===== config.mk =====
export PLATFORM = asap7
export DESIGN_NAME = multibyte_add_sequencer
export DESIGN_NICKNAME = d
export VERILOG_FILES = /design/src/rtl/multibyte_add_sequencer.sv
export SDC_FILE = /design/constraint.sdc
export NUM_CORES = 1
export LEC_CHECK = 0
export BUFFER_PORTS_ARGS = -buffer_cell BUFx2_ASAP7_75t_R
export CAP_MARGIN = 20
export CORE_UTILIZATION = 51
export CORNER = TC
export CTS_CLUSTER_DIAMETER = 8
export CTS_CLUSTER_SIZE = 8
export DETAILED_ROUTE_END_ITERATION = 10
export GPL_TIMING_DRIVEN = 1
export PLACE_DENSITY = 0.75
export SYNTH_ARGS = -nofsm -noshare
export SYNTH_HDL_FRONTEND = slang
export SYNTH_SLANG_ARGS = --single-unit

===== constraint.sdc =====
# times in ps, capacitances in fF
create_clock -name clk -period 460 [get_ports clk]
set_input_delay 92 -clock clk [delete_from_list [all_inputs] [get_ports clk]]
set_output_delay 92 -clock clk [all_outputs]
set_load 1 [all_outputs]

===== src/rtl/multibyte_add_sequencer.sv =====
// Byte-serial multi-precision adder: one shared 8-bit adder is stepped over
// the latched operands, least significant byte first, with a carry register
// chaining the byte carries. Produces sum, carry-out and a one-cycle done.
// Optional feature macro: SIGNED_OVF_EN adds a registered two's-complement
// overflow output (ovf) that updates together with cout.
module multibyte_add_sequencer #(
  parameter int NBYTES = 4
) (
  input  logic                  clk,
  input  logic                  rst,
  input  logic                  start,
  input  logic [8*NBYTES-1:0]   a,
  input  logic [8*NBYTES-1:0]   b,
  input  logic                  cin,
  output logic                  busy,
  output logic                  done,
  output logic [8*NBYTES-1:0]   sum,
`ifdef SIGNED_OVF_EN
  output logic                  ovf,
`endif
  output logic                  cout
);

  localparam int W  = 8 * NBYTES;
  localparam int IW = $clog2(NBYTES);
  localparam logic [IW-1:0] LAST_IDX = IW'(NBYTES - 1);

  typedef enum logic [1:0] {
    IDLE = 2'd0,
    ADD  = 2'd1,
    DONE = 2'd2
  } state_t;

  state_t        state_q, state_d;
  logic [W-1:0]  opa_q, opa_d;
  logic [W-1:0]  opb_q, opb_d;
  logic [W-1:0]  sum_q, sum_d;
  logic [IW-1:0] idx_q, idx_d;
  logic          carry_q, carry_d;
  logic          cout_q, cout_d;
  logic          ovf_q, ovf_d;
  logic [8:0]    byte_sum;

  // State and datapath registers; reset abandons any operation in flight.
  always_ff @(posedge clk) begin
    if (rst) begin
      state_q <= IDLE;
      opa_q   <= '0;
      opb_q   <= '0;
      sum_q   <= '0;
      idx_q   <= '0;
      carry_q <= 1'b0;
      cout_q  <= 1'b0;
      ovf_q   <= 1'b0;
    end else begin
      state_q <= state_d;
      opa_q   <= opa_d;
      opb_q   <= opb_d;
      sum_q   <= sum_d;
      idx_q   <= idx_d;
      carry_q <= carry_d;
      cout_q  <= cout_d;
      ovf_q   <= ovf_d;
    end
  end

  // Next-state logic: the shared 8-bit adder works on the byte selected by idx_q.
  always_comb begin
    state_d  = state_q;
    opa_d    = opa_q;
    opb_d    = opb_q;
    sum_d    = sum_q;
    idx_d    = idx_q;
    carry_d  = carry_q;
    cout_d   = cout_q;
    ovf_d    = ovf_q;
    byte_sum = {1'b0, opa_q[8*idx_q +: 8]} + {1'b0, opb_q[8*idx_q +: 8]} + {8'd0, carry_q};
    unique case (state_q)
      IDLE: begin
        if (start) begin
          opa_d   = a;
          opb_d   = b;
          carry_d = cin;
          idx_d   = '0;
          sum_d   = '0;
          state_d = ADD;
        end
      end
      ADD: begin
        sum_d[8*idx_q +: 8] = byte_sum[7:0];
        carry_d             = byte_sum[8];
        idx_d               = idx_q + 1'b1;
        if (idx_q == LAST_IDX) begin
          cout_d  = byte_sum[8];
          // Overflow: operands agree in sign but the final sum does not.
          ovf_d   = (opa_q[W-1] == opb_q[W-1]) && (sum_d[W-1] != opa_q[W-1]);
          state_d = DONE;
        end
      end
      DONE: begin
        state_d = IDLE;
      end
      default: begin
        state_d = IDLE;
      end
    endcase
  end

  assign busy = (state_q != IDLE);
  assign done = (state_q == DONE);
  assign sum  = sum_q;
  assign cout = cout_q;
`ifdef SIGNED_OVF_EN
  assign ovf  = ovf_q;
`else
  // Overflow tracking is not exported in this build.
  logic unused_ovf;
  assign unused_ovf = ovf_q;
`endif

endmodule


==> results of run 1 <==
registers in the layout, summed over array words and instances, names as in the netlist:
signal   cells
carry_q      1
sum         32
cout         1
idx_q        2
opa_q       32
state_q      2
opb_q       32
power breakdown:
group	switching, W	internal [W]
Clock	0.0000843	0.0000553
Combinational	0.0000736	0.0000732
Sequential	0.0000124	0.000283
per-stage QoR:
step            power, W  std cells  instance area (sq um)
2_1_floorplan  0.0004300        568                  73.29
3_3_place_gp   0.0004515        731                  80.93
3_5_place_dp   0.0004532        731                  80.93
4_1_cts        0.0005833        747                  82.54
5_1_grt        0.0006000        747                  82.54
6_report       0.0005821        747                  82.54
cell usage after synthesis, types with 5 or more instances:
library cell / n / area [sq um]
DFFHQNx1: 102 / 29.74
OA211x2: 94 / 10.96
NAND2x1: 75 / 6.561
INVx1: 72 / 3.149
OR3x1: 44 / 3.849
BUFx2: 37 / 2.697
NOR2x1: 27 / 2.362
OA21x2: 21 / 2.143
AO32x1: 14 / 1.633
OR2x2: 12 / 1.050
AND2x2: 9 / 0.7873
AO21x1: 8 / 0.6998
AOI21x1: 8 / 0.9331
XNOR2x2: 8 / 1.283
OR4x1: 5 / 0.5103
worst max path at each step:
stage,start,end,cells past startpoint
floorplan,idx_q[0]$_SDFFE_PP0P_,sum[30]$_SDFFE_PP0P_,16
global placement,idx_q[0]$_SDFFE_PP0P_,sum[30]$_SDFFE_PP0P_,11
detailed placement,idx_q[0]$_SDFFE_PP0P_,sum[30]$_SDFFE_PP0P_,11
CTS,idx_q[0]$_SDFFE_PP0P_,sum[30]$_SDFFE_PP0P_,11
global route,idx_q[0]$_SDFFE_PP0P_,sum[30]$_SDFFE_PP0P_,11
finish,idx_q[0]$_SDFFE_PP0P_,sum[30]$_SDFFE_PP0P_,11
cells by family after synthesis:
logic type,synth area share
flops,0.4072
simple gates,0.2142
buf+inv,0.09202
compound gates,0.2497
xor+xnor,0.02415
fa+ha+maj,0.01277
cell type report:
cell class / instances / share of cell area
Multi-Input combinational cell: 351 / 0.4432
Sequential cell: 102 / 0.3605
Timing Repair Buffer: 117 / 0.1067
Inverter: 73 / 0.03904
Tap cell: 88 / 0.03109
Clock buffer: 13 / 0.01678
Clock inverter: 3 / 0.002650
metal layers:
| metal | share of wire | routed length (microns) |
|---|---|---|
| M4 | 0.088 | 127 |
| M7 | 0 | 0 |
| M6 | 0 | 0 |
| M5 | 0.031 | 45 |
| M3 | 0.47 | 678 |
| M2 | 0.41 | 596 |
worst register-to-register path, stage by stage, from the launching register on:
cell and delay, ps:
DFFHQNx2 90, BUFx3 57, NAND2x1 16, OA211x2 41
OR2x2 27, FAx1 29, INVx1 13, OA211x2 35
OA211x2 39, OA21x2 31, OR2x2 24, AO32x1 30
==> flow_metrics.py, run 1 <==
metrics = {
    "grt": {
        "use_m3": 0.1757,
        "grt_util_m4": 0.03064,
        "grt_usage": 0.09269,
        "grt-busiest-layer": "M2",
        "grt_pass1_vias": 4871,
        "grt_pass1_wl_microns": 2309,
        "grt_overflow": 0,
        "grt_use_m2": 0.2164,
        "grt_start_max_net_pins": 49,
    },
    "clock_network": {
        "insertion_delay_ps": 68,
        "clk_pin_slew_worst_paths_ps": 30,
        "cts_setup_buffers": 0,
        "clock-root-buffer": "BUFx4",
        "ctsHtreeMaxLevel": 3,
        "postCtsResizedCells": 0,
        "cts_tree": "built",
        "clockBufferDepth": 2,
        "cts_sinks": 102,
        "cts-buffers-inserted": 9,
        "ctsHoldBuffers": 0,
    },
    "layout": {
        "fillers": 764,
        "area_growth_pct": 12.99,
        "fin_util": 0.5822,
        "final_cell_mix": "BUFx2, DFFHQNx1, OA211x2",
        "nNetsFinal": 724,
        "ff_latch_area_sq_um": 29.76,
        "mostFrequentLayoutCell": "BUFx2",
        "drive_above_1_share": 0.4416,
        "multi_input_area_sq_um": 36.58,
        "antennaDiodeCount": 0,
    },
    "timing": {
        "fin_ws_ps": 23.27,
        "worst_pin_slew_ps": 167.7,
        "rsz0062_at_grt": "no",
        "tns_ps": 0,
        "setup_viol": 0,
        "fin_skew_ps": 6.024,
        "holdWs_ps": 52.35,
        "max_freq_mhz": 2290,
        "min_period_over_period": 0.9494,
        "maxSlewViolCount": 0,
        "relSlewSlack": 0.4760,
        "period_needed_ps": 436.7,
        "hold_viol": 0,
    },
    "floorplanning": {
        "start_util": 0.5152,
        "top_level_ports": 103,
        "die_h_microns": 13.97,
        "rows": 44,
        "dieArea_sq_um": 195.1,
        "coreArea_sq_um": 141.8,
        "die_width_microns": 13.97,
    },
    "place": {
        "io_buffers": 102,
        "hpwl_microns": 1110,
        "dpl_worst_slack_ps": 32.97,
        "globalplace.congestion": 0.5644,
    },
    "min_path": {
        "worstHoldEndpoint": "opa_q[1]$_SDFFE_PP0P_",
        "min_path_cells": 2,
        "hp-start": "a[1]",
        "hp-class": "input pin to flip-flop",
    },
    "yosys": {
        "synth_nets": 638,
        "yosysSeqAreaShare": 0.4072,
        "syn-cell-area_sq_um": 73.05,
        "synth-async-reset-ratio": 0,
        "synth_seq_cells": 102,
        "syn_avg_cell_area_sq_um": 0.1286,
        "synth_cell_type_count": 31,
        "synth_warnings": 1,
        "synthCells": 568,
        "synthFlopType": "DFFHQNx1",
    },
    "pwr": {
        "pwr_density_cell_nw_per_um2": 7053,
        "p_leak_nw": 72.11,
        "peakVddDrop_v": 0.002199,
    },
    "setup_path": {
        "crit_chain": "BUFx3 -> NAND2x1 -> OA211x2 -> OR2x2 -> FAx1 -> INVx1 -> OA211x2 -> OA211x2 -> OA21x2 -> OR2x2 -> AO32x1",
        "critPathSlowestCell": "DFFHQNx2",
        "rr_startpoint": "idx_q[0]$_SDFFE_PP0P_",
        "r2r_slack_ps": 23,
        "path_buf_inv": 2,
        "timing.rr.end": "sum[30]$_SDFFE_PP0P_",
        "crit_path_max_fanout": 26,
        "crit_type": "flip-flop to flip-flop",
        "crit_arrival_ps": 499,
        "r2r_cells": 11,
        "startpoint_type": "flip-flop",
        "slowest_delay_ps": 90,
        "crit_path_end_kind": "flip-flop",
        "crit_family": "compound AO/OA/AOI/OAI gates",
        "worstPathRequired_ps": 522,
        "path_common_cell": "OA211x2",
    },
    "drt": {
        "drtIter0Drc": 103,
        "vias": 5295,
        "vias_per_cell": 7.088,
        "routed_wl_microns": 1447,
        "wl_per_cell_microns": 1.937,
        "dr.pass1.iters": 4,
        "drc_errors": 0,
        "ant_nets": 0,
    },
    "run_status": {
        "status": "finished clean",
    },
    "job": {
        "cap_violations": 0,
    },
}
(Power assumes the default switching activity.)
==> run 2, diff against run 1 <==
CELL_PAD_IN_SITES_DETAIL_PLACEMENT = 1   (was unset)
CELL_PAD_IN_SITES_GLOBAL_PLACEMENT = 1   (was unset)
CORE_UTILIZATION = 40   (was 51)
GPL_TIMING_DRIVEN = unset   (was 1)
==> flow_metrics.py, run 2 (same netlist as run 1, synthesis figures left out) <==
metrics = {
    "timing": {
        "min_period_over_period": 0.9591,
        "worst_pin_slew_ps": 239.3,
        "setup_viol": 0,
        "maxSlewViolCount": 0,
        "hold_viol": 0,
        "max_freq_mhz": 2267,
        "relSlewSlack": 0.2523,
        "period_needed_ps": 441.2,
        "rsz0062_at_grt": "no",
        "tns_ps": 0,
        "fin_skew_ps": 5.357,
        "fin_ws_ps": 18.82,
    },
    "clock_network": {
        "cts_tree": "built",
        "postCtsResizedCells": 0,
        "ctsHoldBuffers": 0,
        "clock-root-buffer": "BUFx4",
        "clk_pin_slew_worst_paths_ps": 30,
        "cts_sinks": 102,
        "ctsHtreeMaxLevel": 3,
        "clockBufferDepth": 2,
        "cts-buffers-inserted": 9,
        "insertion_delay_ps": 67,
        "cts_setup_buffers": 0,
    },
    "grt": {
        "grt_overflow": 0,
        "grt_start_max_net_pins": 76,
        "grt_pass1_vias": 5043,
        "grt_pass1_wl_microns": 2518,
        "grt_usage": 0.08092,
    },
    "min_path": {
        "hp-start": "b[4]",
        "min_path_cells": 2,
        "worstHoldEndpoint": "opb_q[4]$_SDFFE_PP0P_",
        "hp-class": "input pin to flip-flop",
    },
    "layout": {
        "final_cell_mix": "BUFx2, DFFHQNx1, OA211x2",
        "area_growth_pct": 13.83,
        "drive_above_1_share": 0.4399,
        "antennaDiodeCount": 0,
        "nNetsFinal": 722,
        "mostFrequentLayoutCell": "BUFx2",
    },
    "setup_path": {
        "crit_path_end_kind": "flip-flop",
        "crit_path_max_fanout": 29,
        "crit_type": "flip-flop to flip-flop",
        "r2r_cells": 11,
        "rr_startpoint": "idx_q[0]$_SDFFE_PP0P_",
        "timing.rr.end": "sum[30]$_SDFFE_PP0P_",
        "r2r_slack_ps": 19,
        "crit_arrival_ps": 504,
        "worstPathRequired_ps": 523,
        "startpoint_type": "flip-flop",
    },
    "drt": {
        "vias": 5284,
        "m2Wirelength_microns": 704,
        "vias_per_cell": 6.999,
        "routed_wl_microns": 1604,
        "wl_per_cell_microns": 2.125,
        "drtIter0Drc": 68,
        "dr.pass1.iters": 4,
        "wl_m4_microns": 113,
        "ant_nets": 0,
        "wl_m3_microns": 723,
        "drc_errors": 0,
    },
    "floorplanning": {
        "dieArea_sq_um": 240.7,
        "top_level_ports": 103,
        "rows": 49,
        "coreArea_sq_um": 177.9,
        "die_h_microns": 15.51,
        "die_width_microns": 15.51,
        "start_util": 0.4106,
    },
    "job": {
        "cap_violations": 0,
    },
    "pwr": {
        "p_leak_nw": 72.77,
        "peakVddDrop_v": 0.002044,
        "pwr_density_cell_nw_per_um2": 7360,
    },
    "place": {
        "hpwl_microns": 1211,
        "io_buffers": 102,
        "dpl_worst_slack_ps": 23.63,
        "globalplace.congestion": 0.5577,
    },
    "run_status": {
        "status": "finished clean",
    },
}
-- run 2: cell count changes in the layout (fill, tap and decap cells not counted), sizes merged --
cell | before | now
INV | 76 | 74
-- run 2: layer usage --
| metal | part of all wire | vias up | track usage |
|---|---|---|---|
| M2 | 0.44 | 2880 | 0.1932 |
| M1 | - | 2107 | - |
| M6 | 0 | 0 | 0 |
| M5 | 0.039 | 0 | 0.02834 |
| M3 | 0.45 | 245 | 0.1506 |
| M7 | 0 | - | 0 |
| M4 | 0.070 | 52 | 0.02386 |
-- run 2: worst max-delay path by stage --
stage / slack (ps) / end / from
3_5_place_dp: 24 / sum[30]$_SDFFE_PP0P_ / idx_q[0]$_SDFFE_PP0P_
4_1_cts: 19 / sum[30]$_SDFFE_PP0P_ / idx_q[0]$_SDFFE_PP0P_
6_report: 19 / sum[30]$_SDFFE_PP0P_ / idx_q[0]$_SDFFE_PP0P_
5_1_grt: 5 / sum[30]$_SDFFE_PP0P_ / idx_q[0]$_SDFFE_PP0P_
3_3_place_gp: 28 / sum[30]$_SDFFE_PP0P_ / idx_q[0]$_SDFFE_PP0P_
2_1_floorplan: 2 / sum[30]$_SDFFE_PP0P_ / idx_q[0]$_SDFFE_PP0P_
-- run 2: layout make-up --
type / count / area [sq um]
fill: 1207 / 94.74
inverter: 73 / 3.222
clock buffer: 15 / 2.027
clock inverter: 1 / 0.07290
sequential: 102 / 29.76
multi-input combinational: 351 / 36.58
timing repair buffer: 115 / 8.631
tap: 98 / 2.858
-- run 2: per-stage QoR --
step | instance area (sq um) | power [W] | std cells | hold slack, ps | utilization
CTS | 83.15 | 0.0006152 | 755 | 50.59 | 0.4674
global route | 83.15 | 0.0006308 | 755 | 47.66 | 0.4674
floorplan | 73.29 | 0.0004300 | 568 | 63.50 | -
global placement | 81.05 | 0.0004533 | 739 | 64.99 | 0.4556
detailed placement | 81.05 | 0.0004550 | 739 | 65.25 | 0.4556
finish | 83.15 | 0.0006120 | 755 | 53.00 | 0.4674
-- run 2: power breakdown --
group          internal [W]  switching [W]
clock             0.0000841      0.0000841
combinational     0.0000733      0.0000746
sequential         0.000283      0.0000125
-- run 2: worst max-delay path: stages, from the launching register on --
cell and delay, ps:
DFFHQNx2 90, BUFx3 58, NAND2x1 15, OA211x2 41
OR2x2 28, FAx1 31, INVx1 13, OA211x2 35
OA211x2 38, OA21x2 31, OR2x2 24, AO32x1 29
==> run 3, diff against run 2 <==
clock period = 370 ps   (was 460 ps; I/O delays follow)
==> flow_metrics.py, run 3 (same netlist as run 1, synthesis figures left out) <==
metrics = {
    "timing": {
        "rsz0062_at_grt": "yes",
        "min_period_over_period": 1.098,
        "relSlewSlack": 0.5654,
        "hold_viol": 0,
        "max_freq_mhz": 2461,
        "setup_viol": 18,
        "worst_pin_slew_ps": 139.1,
        "fin_ws_ps": -36.36,
        "period_needed_ps": 406.4,
        "maxSlewViolCount": 0,
        "fin_skew_ps": 4.305,
        "holdWs_ps": 35.32,
    },
    "min_path": {
        "hp-start": "b[20]",
        "min_path_cells": 2,
        "worstHoldEndpoint": "opb_q[20]$_SDFFE_PP0P_",
        "hp-class": "input pin to flip-flop",
    },
    "place": {
        "placed_area_sq_um": 83.25,
        "dpl_worst_slack_ps": -39.87,
        "hpwl_microns": 1261,
        "io_buffers": 102,
        "globalplace.congestion": 0.5581,
    },
    "setup_path": {
        "worstPathRequired_ps": 434,
        "crit_type": "flip-flop to flip-flop",
        "path_common_cell": "OA211x2",
        "slowest_delay_ps": 63,
        "crit_family": "compound AO/OA/AOI/OAI gates",
        "rr_startpoint": "idx_q[0]$_SDFFE_PP0P_",
        "r2r_cells": 13,
        "path_buf_inv": 3,
        "r2r_slack_ps": -36,
        "crit_path_max_fanout": 6,
        "startpoint_type": "flip-flop",
        "crit_arrival_ps": 470,
        "crit_path_end_kind": "flip-flop",
        "critPathSlowestCell": "DFFHQNx2",
        "timing.rr.end": "sum[30]$_SDFFE_PP0P_",
        "crit_chain": "BUFx6f -> NAND2x1 -> OA211x2 -> INVx2 -> OA21x2 -> FAx1 -> FAx1 -> INVx1 -> OA211x2 -> OA211x2 -> OA21x2 -> OR2x2 -> AO32x1",
    },
    "clock_network": {
        "cts_tree": "built",
        "ctsHtreeMaxLevel": 3,
        "clock-root-buffer": "BUFx4",
        "cts_sinks": 102,
        "cts-buffers-inserted": 9,
        "insertion_delay_ps": 66,
        "clockBufferDepth": 2,
        "clk_pin_slew_worst_paths_ps": 28,
        "ctsHoldBuffers": 0,
    },
    "drt": {
        "drtIter0Drc": 152,
        "vias": 5377,
        "routed_wl_microns": 1655,
        "vias_per_cell": 6.876,
        "ant_nets": 0,
        "wl_per_cell_microns": 2.116,
        "dr.pass1.iters": 4,
        "drc_errors": 0,
    },
    "job": {
        "cap_violations": 0,
    },
    "layout": {
        "final_area_sq_um": 85.64,
        "final_cell_mix": "BUFx2, DFFHQNx1, OA211x2",
        "antennaDiodeCount": 0,
        "area_growth_pct": 17.25,
        "drive_above_1_share": 0.4649,
        "nNetsFinal": 749,
        "mostFrequentLayoutCell": "BUFx2",
    },
    "floorplanning": {
        "top_level_ports": 103,
        "rows": 49,
        "die_h_microns": 15.51,
        "coreArea_sq_um": 177.9,
        "dieArea_sq_um": 240.7,
        "die_width_microns": 15.51,
        "start_util": 0.4106,
    },
    "pwr": {
        "peakVddDrop_v": 0.002121,
        "p_leak_nw": 77.20,
        "power_w": 0.0007606,
        "pwr_density_cell_nw_per_um2": 8881,
    },
    "grt": {
        "grt_usage": 0.08444,
        "grt_pass1_vias": 5240,
        "grt_overflow": 0,
        "grt_pass1_wl_microns": 2638,
        "grt_start_max_net_pins": 72,
    },
    "run_status": {
        "status": "complete, but fails checks",
        "failed_checks": "setup timing",
    },
}
## run 3: final cells by class
| type | instances | area, sq um |
|---|---|---|
| clock buffer | 15 | 1.793 |
| clock inverter | 1 | 0.07290 |
| fill | 1196 | 92.25 |
| inverter | 73 | 3.251 |
| multi-input combinational | 351 | 36.58 |
| sequential | 102 | 29.76 |
| tap | 98 | 2.858 |
| timing repair buffer | 142 | 11.33 |
## run 3: timing repair
action                                  in CTS  in global routing
pin swaps                                    2                  1
hold endpoints to repair                     0                  0
resized for setup                            0                  2
endpoints found under the setup margin      21                 30
setup buffers                                3                  1
## run 3: how the worst max path moves through the flow
stage,start,to,slack (ps),cells past startpoint
2_1_floorplan,idx_q[0]$_SDFFE_PP0P_,sum[30]$_SDFFE_PP0P_,-81,16
3_3_place_gp,idx_q[0]$_SDFFE_PP0P_,sum[30]$_SDFFE_PP0P_,-30,12
3_5_place_dp,idx_q[0]$_SDFFE_PP0P_,sum[30]$_SDFFE_PP0P_,-40,12
4_1_cts,idx_q[0]$_SDFFE_PP0P_,sum[30]$_SDFFE_PP0P_,-36,13
5_1_grt,idx_q[0]$_SDFFE_PP0P_,sum[30]$_SDFFE_PP0P_,-50,13
6_report,idx_q[0]$_SDFFE_PP0P_,sum[30]$_SDFFE_PP0P_,-36,13
## run 3: stage by stage
stage,cells,TNS [ps],util
after CTS,781,-458.3,0.4802
after global placement,762,-395.4,0.4680
after global routing,782,-771.5,0.4814
final,782,-480.2,0.4814
after floorplan,568,-1358,-
after detailed placement,762,-541.0,0.4680
## run 3: where the power goes
part           switching (W)  leakage, nW  internal (W)  total (W)
clock network       0.000105         2.31     0.0000873   0.000193
registers          0.0000143         22.9      0.000352   0.000366
logic              0.0000980         52.0      0.000103   0.000201
total               0.000218         77.2      0.000543   0.000761
## run 3: metal layers
metal | share of wire | wire length [microns] | global-route usage | vias up
M5 | 0.036 | 60 | 0.02800 | 0
M6 | 0 | 0 | 0 | 0
M3 | 0.46 | 767 | 0.1601 | 242
M4 | 0.060 | 99 | 0.02045 | 50
M7 | 0 | 0 | 0 | -
M1 | - | - | - | 2161
M2 | 0.44 | 728 | 0.2037 | 2924
